<file path="config.mk">
export PLATFORM = ihp-sg13g2
export DESIGN_NAME = datapath_sequencer
export DESIGN_NICKNAME = d
export VERILOG_FILES = /design/src/rtl/datapath_sequencer.sv
export SDC_FILE = /design/constraint.sdc
export NUM_CORES = 1
export LEC_CHECK = 0
export ABC_AREA = 1
export BUFFER_PORTS_ARGS = -buffer_cell sg13g2_buf_2
export CAP_MARGIN = 20
export CORE_ASPECT_RATIO = 0.75
export CORE_MARGIN = 22
export CORE_UTILIZATION = 50
export CTS_CLUSTER_SIZE = 5
export DETAILED_ROUTE_END_ITERATION = 8
export GPL_TIMING_DRIVEN = 0
export PLACE_DENSITY = 0.77
export SLEW_MARGIN = 20
export SYNTH_ARGS = -nofsm -noshare
export SYNTH_HDL_FRONTEND = slang
export SYNTH_SLANG_ARGS = --single-unit
</file>
<file path="constraint.sdc">
create_clock -name CK -period 0.9 [get_ports CK]
set_input_delay 0.045 -clock CK [delete_from_list [all_inputs] [get_ports CK]]
set_output_delay 0.045 -clock CK [all_outputs]
set_load 0.01 [all_outputs]
</file>
<file path="src/rtl/datapath_sequencer.sv">
// -----------------------------------------------------------------------------
// datapath_sequencer
//
// Control end of the 8-bit bus datapath: three GGREG8 registers sharing a
// tri-state operand bus, plus ADD8/MUL8 units whose B operand is a constant
// load. One register-to-register instruction is taken in IDLE. The block then
// sequences every enable: operand-bus driver, result-bus unit, carry-in and the
// destination load pulse. It finishes with a one-cycle done (and err for an
// illegal instruction).
//
// Sequence: IDLE -> SRC -> EXEC (W cycles) -> WB -> DONE -> IDLE
//           IDLE -> DONE directly for an illegal op/src/dst.
//
// Ports
//   CK        in   1  clock, rising edge
//   Clear     in   1  synchronous active-high reset, overrides start
//   start     in   1  instruction valid, sampled only in IDLE
//   op        in   2  00 ADD, 01 MUL, 10 ADDC (carry-in=1), 11 illegal
//   src       in   2  operand register 0..2 (3 illegal)
//   dst       in   2  destination register 0..2 (3 illegal)
//   bus_oe    out  3  one-hot operand-bus driver enable for R0..R2
//   reg_ld    out  3  one-hot single-cycle load pulse for R0..R2
//   add_oe    out  1  adder result-bus buffer enable
//   mul_oe    out  1  multiplier result-bus buffer enable
//   carry_in  out  1  adder carry input
//   busy      out  1  high in every state except IDLE
//   done      out  1  one-cycle completion pulse
//   err       out  1  one-cycle pulse with done for an illegal instruction
//   op_count  out  8  completed legal instructions, wraps 255->0
//
// Every output is a flop. Its next value is decoded from the next state and
// the next latched instruction fields. This keeps the enables glitch-free on
// the tri-state bus and lets Clear drop them all at the same edge.
// -----------------------------------------------------------------------------
module datapath_sequencer #(
   parameter int unsigned ADD_WAIT = 32'd1,   // EXEC cycles for ADD/ADDC, 1..15
   parameter int unsigned MUL_WAIT = 32'd3    // EXEC cycles for MUL, 1..15
) (
   input  logic       CK,
   input  logic       Clear,
   input  logic       start,
   input  logic [1:0] op,
   input  logic [1:0] src,
   input  logic [1:0] dst,
   output logic [2:0] bus_oe,
   output logic [2:0] reg_ld,
   output logic       add_oe,
   output logic       mul_oe,
   output logic       carry_in,
   output logic       busy,
   output logic       done,
   output logic       err,
   output logic [7:0] op_count
);

   localparam logic [1:0] OP_ADD  = 2'b00;
   localparam logic [1:0] OP_MUL  = 2'b01;
   localparam logic [1:0] OP_ADDC = 2'b10;
   localparam logic [1:0] OP_BAD  = 2'b11;
   localparam logic [1:0] REG_BAD = 2'd3;

   localparam logic [3:0] ADD_W_C = ADD_WAIT[3:0];
   localparam logic [3:0] MUL_W_C = MUL_WAIT[3:0];

   typedef enum logic [2:0] {
      ST_IDLE = 3'd0,
      ST_SRC  = 3'd1,
      ST_EXEC = 3'd2,
      ST_WB   = 3'd3,
      ST_DONE = 3'd4
   } state_t;

   // Register index to one-hot enable; index 3 gives no enable at all.
   function automatic logic [2:0] decode3(input logic [1:0] idx);
      logic [2:0] oh;
      case (idx)
         2'd0:    oh = 3'b001;
         2'd1:    oh = 3'b010;
         2'd2:    oh = 3'b100;
         default: oh = 3'b000;
      endcase
      return oh;
   endfunction

   // An instruction is legal only if op, src and dst are all in range.
   function automatic logic is_legal(input logic [1:0] o, input logic [1:0] s,
                                     input logic [1:0] d);
      return (o != OP_BAD) && (s != REG_BAD) && (d != REG_BAD);
   endfunction

   state_t      state_r,   state_nx_s;
   logic [1:0]  op_r,      op_nx_s;
   logic [1:0]  src_r,     src_nx_s;
   logic [1:0]  dst_r,     dst_nx_s;
   logic        ill_r,     ill_nx_s;
   logic [3:0]  cnt_r,     cnt_nx_s;

   logic [2:0]  bus_oe_r,  bus_oe_nx_s;
   logic [2:0]  reg_ld_r,  reg_ld_nx_s;
   logic        add_oe_r,  add_oe_nx_s;
   logic        mul_oe_r,  mul_oe_nx_s;
   logic        carry_r,   carry_nx_s;
   logic        busy_r,    busy_nx_s;
   logic        done_r,    done_nx_s;
   logic        err_r,     err_nx_s;
   logic [7:0]  count_r,   count_nx_s;

   // Next-state logic and instruction latch; fields change only on an IDLE start.
   always_comb begin
      state_nx_s = state_r;
      op_nx_s    = op_r;
      src_nx_s   = src_r;
      dst_nx_s   = dst_r;
      ill_nx_s   = ill_r;
      cnt_nx_s   = cnt_r;
      case (state_r)
         ST_IDLE: begin
            if (start) begin
               op_nx_s    = op;
               src_nx_s   = src;
               dst_nx_s   = dst;
               ill_nx_s   = ~is_legal(op, src, dst);
               state_nx_s = is_legal(op, src, dst) ? ST_SRC : ST_DONE;
            end else begin
               state_nx_s = ST_IDLE;
            end
         end
         ST_SRC: begin
            cnt_nx_s   = (op_r == OP_MUL) ? MUL_W_C : ADD_W_C;
            state_nx_s = ST_EXEC;
         end
         ST_EXEC: begin
            // The count was loaded with W, so EXEC lasts exactly W cycles.
            if (cnt_r <= 4'd1) begin
               state_nx_s = ST_WB;
            end else begin
               cnt_nx_s   = cnt_r - 4'd1;
               state_nx_s = ST_EXEC;
            end
         end
         ST_WB: begin
            state_nx_s = ST_DONE;
         end
         ST_DONE: begin
            state_nx_s = ST_IDLE;
         end
         default: begin
            state_nx_s = ST_IDLE;
         end
      endcase
   end

   // Output decode from the next state so every output can be a flop.
   always_comb begin
      bus_oe_nx_s = 3'b000;
      reg_ld_nx_s = 3'b000;
      add_oe_nx_s = 1'b0;
      mul_oe_nx_s = 1'b0;
      carry_nx_s  = 1'b0;
      done_nx_s   = 1'b0;
      err_nx_s    = 1'b0;
      count_nx_s  = count_r;
      busy_nx_s   = (state_nx_s != ST_IDLE);
      case (state_nx_s)
         ST_IDLE: begin
            bus_oe_nx_s = 3'b000;
         end
         ST_SRC: begin
            bus_oe_nx_s = decode3(src_nx_s);
         end
         ST_EXEC: begin
            bus_oe_nx_s = decode3(src_nx_s);
            add_oe_nx_s = (op_nx_s == OP_ADD) || (op_nx_s == OP_ADDC);
            mul_oe_nx_s = (op_nx_s == OP_MUL);
            carry_nx_s  = (op_nx_s == OP_ADDC);
         end
         ST_WB: begin
            bus_oe_nx_s = decode3(src_nx_s);
            add_oe_nx_s = (op_nx_s == OP_ADD) || (op_nx_s == OP_ADDC);
            mul_oe_nx_s = (op_nx_s == OP_MUL);
            carry_nx_s  = (op_nx_s == OP_ADDC);
            reg_ld_nx_s = decode3(dst_nx_s);
         end
         ST_DONE: begin
            done_nx_s  = 1'b1;
            err_nx_s   = ill_nx_s;
            // DONE is entered once per instruction, so the count is visible
            // in the same cycle as the done pulse.
            count_nx_s = ill_nx_s ? count_r : (count_r + 8'd1);
         end
         default: begin
            bus_oe_nx_s = 3'b000;
         end
      endcase
   end

   // State, instruction latch and output registers; Clear drops everything at one edge.
   always_ff @(posedge CK) begin
      if (Clear) begin
         state_r  <= ST_IDLE;
         op_r     <= 2'b00;
         src_r    <= 2'b00;
         dst_r    <= 2'b00;
         ill_r    <= 1'b0;
         cnt_r    <= 4'd0;
         bus_oe_r <= 3'b000;
         reg_ld_r <= 3'b000;
         add_oe_r <= 1'b0;
         mul_oe_r <= 1'b0;
         carry_r  <= 1'b0;
         busy_r   <= 1'b0;
         done_r   <= 1'b0;
         err_r    <= 1'b0;
         count_r  <= 8'd0;
      end else begin
         state_r  <= state_nx_s;
         op_r     <= op_nx_s;
         src_r    <= src_nx_s;
         dst_r    <= dst_nx_s;
         ill_r    <= ill_nx_s;
         cnt_r    <= cnt_nx_s;
         bus_oe_r <= bus_oe_nx_s;
         reg_ld_r <= reg_ld_nx_s;
         add_oe_r <= add_oe_nx_s;
         mul_oe_r <= mul_oe_nx_s;
         carry_r  <= carry_nx_s;
         busy_r   <= busy_nx_s;
         done_r   <= done_nx_s;
         err_r    <= err_nx_s;
         count_r  <= count_nx_s;
      end
   end

   assign bus_oe   = bus_oe_r;
   assign reg_ld   = reg_ld_r;
   assign add_oe   = add_oe_r;
   assign mul_oe   = mul_oe_r;
   assign carry_in = carry_r;
   assign busy     = busy_r;
   assign done     = done_r;
   assign err      = err_r;
   assign op_count = count_r;

endmodule

</file>
==> metrics.md, run 1 <==
| Metric | Value |
|---|---|
| Number of H-tree levels | `3` |
| Core Footprint | `around 5600 sq um` |
| Cells after synthesis | `roughly 190` |
| CP Capture Type | `register` |
| Clock Latency Late Sink | `0.22 ns` |
| Simple-gate share of the synthesized area | `0.277` |
| GRT Overall Usage | `0.0573` |
| Top FF cell, synth | `dfrbpq_1` |
| Tightest Pin Transition | `~0.25 ns` |
| Die width | `132 um` |
| Synth cell types | `23` |
| Placer Congestion | `0.494` |
| Post-DP Area | `between 3000 and 4000 sq um` |
| Grt ovf | `0` |
| Synth area leaders | `dfrbpq_1 55%, nand2_1 7.2%, nor2_1 6.2%, a21oi_1 4.7%, inv_1 4.5%` |
| Number of buffers created by CTS | `9` |
| Post-Route Skew | `0.00712 ns` |
| Lkg Pwr | `roughly 120 nW` |
| Tap cells | `0` |
| Num rows | `17` |
| Yosys top cell area share | `0.555` |
| Worst Hold Class | `input pin to register` |
| Clock sinks | `33` |
| Max stage delay cell, worst path | `dfrbpq_2` |
| DRC violations left | `0` |
| Post-route cell area | `around 4000 sq um` |
| Largest net degree at the start of global routing | `9` |
| # IOs | `29` |
| Post-synthesis compound-gate area fraction | `0.0841` |
| CTS Root Cell | `buf_4` |
| Max-Cap Viols | `0` |
| Die height | `around 110 um` |
| Critical-path cell list | `nor2_2 -> nand3_1 -> buf_4 -> buf_8 -> buf_16 -> o21ai_1 -> inv_1 -> nor3_1` |
| Post-synth top area cell | `dfrbpq_1` |
| Slew headroom | `0.900` |
| CTS tree | `done` |
| Pwr dens | `~820 nW/um^2` |
| Mux share of post-synthesis cell area | `0` |
| Final Hold Viols | `0` |
| CP peak stage delay | `0.20 ns` |
| Setup violations, final | `29` |
| Fin crit share | `1.22` |
| Starting DRC count in detailed routing | `80` |
| Status | `finished, violations left` |
| Max-fanout violation count | `0` |
| Unrepaired setup endpoints after global routing | `yes` |
| Number of global-route vias before repair | `roughly 1500` |
| Data required time at the worst endpoint | `a little under 1 ns` |
| Vias per cell | `between 5 and 6` |
| Crit path buffers/inverters | `4` |
| Worst reg2reg setup slack | `-0.20 ns` |
| Crit path kind | `register to register` |
| Synth Warn # | `1` |
| CP max FO | `7` |
| Layout net count | `between 200 and 300` |
| Dpl hpwl | `between 3000 and 4000 um` |
| Avg Cell Area, Syn | `between 15 and 20 sq um` |
| Post-route ant nets | `0` |
| Total Wirelength | `between 5000 and 6000 um` |
| Failing checks | `setup timing` |
| Cell area after synthesis | `a little under 3000 sq um` |
| F_max | `slightly above 0.9 GHz` |
| Clock tree buffer depth | `2` |
| Area delta synth->final | `39.4%` |
| Register clock-pin slew on the reported worst setup and hold paths | `~0.04 ns` |
| Post-synthesis sequential area ratio | `0.555` |
| Ant. Diodes | `0` |
| Post-detailed-route wirelength per cell | `between 20 and 25 um` |
| Final Hold Slack | `0.0514 ns` |
| Largest family of logic cells by synthesized area | `simple AND/OR/NAND/NOR gates` |
| Via count | `1449` |
| Xor-xnor portion of the synthesized cell area | `0.00498` |
| Port Buffer Count | `28` |
| Final WS setup | `-0.200 ns` |
| Full die area | `~15000 sq um` |
| VDD IR max | `approximately 7400 uV` |
| Global-route wire length before repair | `between 9000 and 10000 um` |
| Top delay family on crit path | `buffers and inverters` |
| Initial cell density of the core | `0.516` |
| Register bit total from synthesis | `33` |
| Slew Viols, Final | `0` |
| Antenna violations before repair | `0` |
| Drt pass-1 iters | `4` |
| Ratio of cells with drive above 1 in the final layout | `0.389` |
| Worst path arrival time | `roughly 1.2 ns` |
| Min cycle time layout | `1.10 ns` |
| CP Launch Type | `register` |
what timing repair did:
| action | 4_1_cts | 5_1_grt |
|---|---|---|
| gates resized for setup | 35 | 21 |
| gates cloned | 0 | 0 |
| endpoints found under the hold margin | 1 | 0 |
| hold buffers | 1 | 0 |
| endpoints found under the setup margin | 30 | 32 |
| setup buffers | 14 | 8 |
| pin swaps | 20 | 10 |
sequential cells by signal, summed over array words and instances, names as in the netlist:
name / cells
busy: 1
reg_ld: 3
add_oe: 1
op_count: 8
mul_oe: 1
state_r: 3
ill_r: 1
err: 1
op_r: 2
cnt_r: 4
carry_in: 1
dst_r: 2
bus_oe: 3
src_r: 2
final timing paths:
check	cells after the start	startpoint	end
min reg2reg	2	op_count[4]	op_count[4]
max reg2reg	8	state_r[0]	bus_oe[0]
max	8	state_r[0]	bus_oe[0]
min	4	op[1]	mul_oe
worst reg2reg max path: stages (launching register included):
cell      delay, ns
dfrbpq_2       0.20
nor2_2         0.08
nand3_1        0.09
buf_4          0.12
buf_8          0.08
buf_16         0.07
o21ai_1        0.14
inv_1          0.08
nor3_1         0.10
stage by stage:
stage               instances  setup TNS (ns)  utilization  total power, mW  setup WS, ns
finish                    288           -4.32        0.719             3.33        -0.200
global route              288           -6.91        0.719             3.46        -0.285
CTS                       281           -2.99        0.696             3.30        -0.145
detailed placement        250           -5.91        0.608             2.46        -0.299
global placement          246           -1.51        0.603             2.44        -0.122
floorplan                 218        -0.00732            -             2.36      -0.00366
placed cells by master, fill, tap and decap left out, types with 2 or more instances in the layout:
master    synthesis  routed
nand2_2           4      15
tiehi             1      33
nand3_1           9       9
nor3_1            4       2
nor2_2            4      16
nor3_2            6       8
dfrbpq_2          0       3
nor2b_2           2       3
a21oi_1          15       5
buf_2             0      29
inv_1            24      22
nand2b_1          6       6
a21oi_2           0      10
nor2_1           25      13
nand2_1          29      18
buf_16            0       2
o21ai_1          12      12
buf_1             2      22
inv_2             2      11
buf_4             2      13
dfrbpq_1         33      30
report_power, final:
| part | internal [mW] | switching (mW) |
|---|---|---|
| Clock | 0.389 | 0.371 |
| Sequential | 2.09 | 0.0259 |
| Combinational | 0.197 | 0.261 |
cell type report:
class / count / area (sq um)
Clock inverter: 7 / 38.1
Timing Repair Buffer: 55 / 559
Inverter: 27 / 196
Multi-Input combinational cell: 120 / 1220
Tie cell: 33 / 240
Clock buffer: 9 / 131
Sequential cell: 33 / 1620
Fill cell: 269 / 1580
Buffer: 4 / 52.6
cells in the mapped netlist (4+ instances only):
master,n
nor2_1,25
a21oi_1,15
nand2b_1,6
nor3_2,6
nand2_2,4
dfrbpq_1,33
nor3_1,4
nor2_2,4
nand3_1,9
o21ai_1,12
nand2_1,29
inv_1,24
logic make-up after synthesis:
| group | Yosys count |
|---|---|
| AND/OR/NAND/NOR | 92 |
| flip-flops | 33 |
| XOR/XNOR | 1 |
| buffers and inverters | 32 |
| other | 1 |
| AO/OA/AOI/OAI | 27 |
layer usage:
metal / vias to the layer above / wire length, um / track usage
Metal5: - / 0 / 0
Metal4: 0 / 94 / 0
Metal3: 22 / 2410 / 0.0868
Metal1: 779 / - / -
Metal2: 648 / 3270 / 0.150
No activity file was read; power rests on OpenSTA's default activity.
==> run 2, diff against run 1 <==
Settings changed: BUFFER_PORTS_ARGS -buffer_cell sg13g2_buf_2 to not set, CORE_MARGIN 22 to 20, CORE_UTILIZATION 50 to 55, DONT_BUFFER_PORTS set to 1, REMOVE_ABC_BUFFERS set to 1.
==> metrics.md, run 2 (synthesis results as in run 1) <==
| Metric | Value |
|---|---|
| Commonest non-fill, non-tap cells in the layout | `33 x tiehi, 30 x dfrbpq_1, 27 x buf_1, 22 x inv_1, 19 x nand2_1` |
| Worst path arrival time | `1.24 ns (+0.05 ns)` |
| CP Launch Type | `register` |
| Slew headroom | `0.894 (-0.00549)` |
| Final WS setup | `-0.257 ns (-0.0572 ns)` |
| Layout net count | `275 (-5.8%)` |
| R2R depth | `9 (+1)` |
| Crit path launch | `state_r[1]` |
| Core Footprint | `4740 sq um (-16%)` |
| Placer Congestion | `0.485 (-1.8%)` |
| Post-detailed-route wirelength per cell | `22.7 um (+13%)` |
| Min cycle time layout | `1.16 ns (+0.0572 ns)` |
| Final Hold Viols | `0 (unchanged)` |
| Max stage delay cell, worst path | `dfrbpq_2` |
| F_max | `0.864 GHz (-4.9%)` |
| Fin crit share | `1.29 (+0.0635)` |
| Drt pass-1 iters | `4 (unchanged)` |
| Critical-path cell list | `nor2_2 -> nand3_1 -> buf_4 -> nand2_2 -> nand3_1 -> buf_2 -> inv_4 -> nor2_2 -> nor3_2` |
| Starting DRC count in detailed routing | `63 (-21%)` |
| Max-Cap Viols | `0 (unchanged)` |
| Failing checks | `setup timing` |
| Largest net degree at the start of global routing | `21 (+12)` |
| Multi-input gate area in the final layout | `1220 sq um (-0.45%)` |
| Reg-to-Reg End | `op_count[0]` |
| Vias per cell | `5.41 (+7.5%)` |
| VDD IR max | `6440 uV (-13%)` |
| CP peak stage delay | `0.20 ns (about the same)` |
| Die width | `124 um (-6.1%)` |
| Register Area | `1620 sq um (unchanged)` |
| Ant. Diodes | `0 (unchanged)` |
| Pwr dens | `872 nW/um^2 (+6.2%)` |
| Antenna violations before repair | `0 (unchanged)` |
| # IOs | `29 (unchanged)` |
| Register clock-pin slew on the reported worst setup and hold paths | `0.04 ns (about the same)` |
| FILL cells | `178 (-34%)` |
| Global routing usage on Metal4 | `0.00366 (+0.00366)` |
| Max-fanout violation count | `0 (unchanged)` |
| Number of global-route vias before repair | `1409 (-5.5%)` |
| Post-Route Skew | `0.00879 ns (+0.00167 ns)` |
| CTS tree | `done` |
| Metal4 wire length | `303 um (+220%)` |
| Worst Hold Class | `input pin to register` |
| Setup violations, final | `32 (+10%)` |
| Port Buffer Count | `0 (-100%)` |
| Data required time at the worst endpoint | `0.98 ns (about the same)` |
| Initial cell density of the core | `0.615 (+0.0991)` |
| Dpl hpwl | `3710 um (-5.2%)` |
| Metal3 wire length | `2410 um (+0.17%)` |
| Full die area | `12800 sq um (-12%)` |
| DRC violations left | `0 (unchanged)` |
| Via count | `1466 (+1.2%)` |
| Slew Viols, Final | `0 (unchanged)` |
| GRT Overall Usage | `0.0634 (+0.00614)` |
| Status | `finished, violations left` |
| Ratio of cells with drive above 1 in the final layout | `0.317 (-0.0715)` |
| CP max FO | `7 (unchanged)` |
| Tap cells | `0 (unchanged)` |
| Crit path to | `op_count[0]` |
| Tightest Pin Transition | `0.266 ns (+0.0138 ns)` |
| Post-route ant nets | `0 (unchanged)` |
| Largest register FFs | `8 (unchanged)` |
| Worst reg2reg setup slack | `-0.26 ns (-0.06 ns)` |
| Final Non-Filler Cells | `271 (-5.9%)` |
| Clock sinks | `33 (unchanged)` |
| Overall power | `3.34 mW (+0.26%)` |
| GRT Metal3 Usage | `0.0926 (+0.00574)` |
| Number of H-tree levels | `3 (unchanged)` |
| Reg-to-reg startpoint | `state_r[1]` |
| Clock Latency Late Sink | `0.23 ns (about the same)` |
| Clock tree buffer depth | `2 (unchanged)` |
| CTS Root Cell | `buf_4` |
| Lkg Pwr | `82.5 nW (-33%)` |
| Unrepaired setup endpoints after global routing | `yes` |
| Busiest grt layer | `Metal2` |
| Total Wirelength | `6150 um (+6.5%)` |
| Grt ovf | `0 (unchanged)` |
| Number of buffers created by CTS | `9 (unchanged)` |
| CP Capture Type | `register` |
| Num rows | `15 (-2)` |
| Crit path kind | `register to register` |
| Global-route wire length before repair | `8920 um (-2.8%)` |
| Wl on Metal2 | `3410 um (+4.3%)` |
| GR Layer Usage Metal2 | `0.168 (+0.0178)` |
| Area delta synth->final | `31.5%` |
| Die height | `103 um (-6.4%)` |
| Commonest non-fill, non-tap cell in the layout | `tiehi` |
| Placed cell count | `216 (-14%)` |
## run 2: cell types whose count changed in the layout (fill, tap and decap cells not counted), moves of 2 or more
cell / before / now
buf_2: 29 / 6
buf_1: 22 / 27
inv_4: 0 / 3
buf_16: 2 / 0
dlygate4sd3_1: 1 / 3
inv_2: 11 / 9
nor2_1: 13 / 15
nor2_2: 16 / 14
## run 2: worst min-delay path by stage
stage	slack [ns]	endpoint	startpoint	cells after the start
after floorplan	0.1	cnt_r[0]	Clear	1
after global placement	0.11	op_count[7]	Clear	1
after detailed placement	0.11	cnt_r[1]	Clear	1
after CTS	0.006	mul_oe	op[0]	2
after global routing	0.01	bus_oe[1]	src[1]	3
final	0.01	bus_oe[1]	src[1]	3
## run 2: critical path: cells and delay by family (launching register included)
family                 cells  cell delay (ns)
AND/OR/NAND/NOR            6             0.52
flip-flops                 1             0.20
buffers and inverters      3             0.30
## run 2: per-stage QoR
step	utilization	setup TNS (ns)	area, sq um	hold WS, ns	setup slack, ns
floorplan	-	-7.99	3080	0.0977	-0.447
global placement	0.650	-15.68	3080	0.110	-0.734
detailed placement	0.655	-8.02	3100	0.114	-0.502
CTS	0.771	-3.47	3650	0.00559	-0.172
global route	0.809	-7.40	3830	0.0103	-0.304
finish	0.809	-5.21	3830	0.0136	-0.257
## run 2: metal layers
metal   part of all wire  vias to the layer above
Metal1                 -                      745
Metal2              0.55                      664
Metal3              0.39                       55
Metal4             0.049                        2
Metal5            0.0029                        -
## run 2: layout make-up
type | instances | share of cell area
Clock buffer | 9 | 0.0341
Clock inverter | 7 | 0.00994
Inverter | 27 | 0.0469
Multi-Input combinational cell | 120 | 0.318
Sequential cell | 33 | 0.423
Tie cell | 33 | 0.0625
Timing Repair Buffer | 42 | 0.106
## run 2: power breakdown
group          switching (mW)  internal [mW]
logic                   0.265          0.178
registers              0.0348           2.09
clock network           0.385          0.390
## run 2: repair_timing
item	in CTS	in global routing
gates resized for setup	40	20
setup endpoints to repair	32	33
hold endpoints to repair	26	1
hold buffers	2	1
setup buffers	26	9
pin swaps	22	20
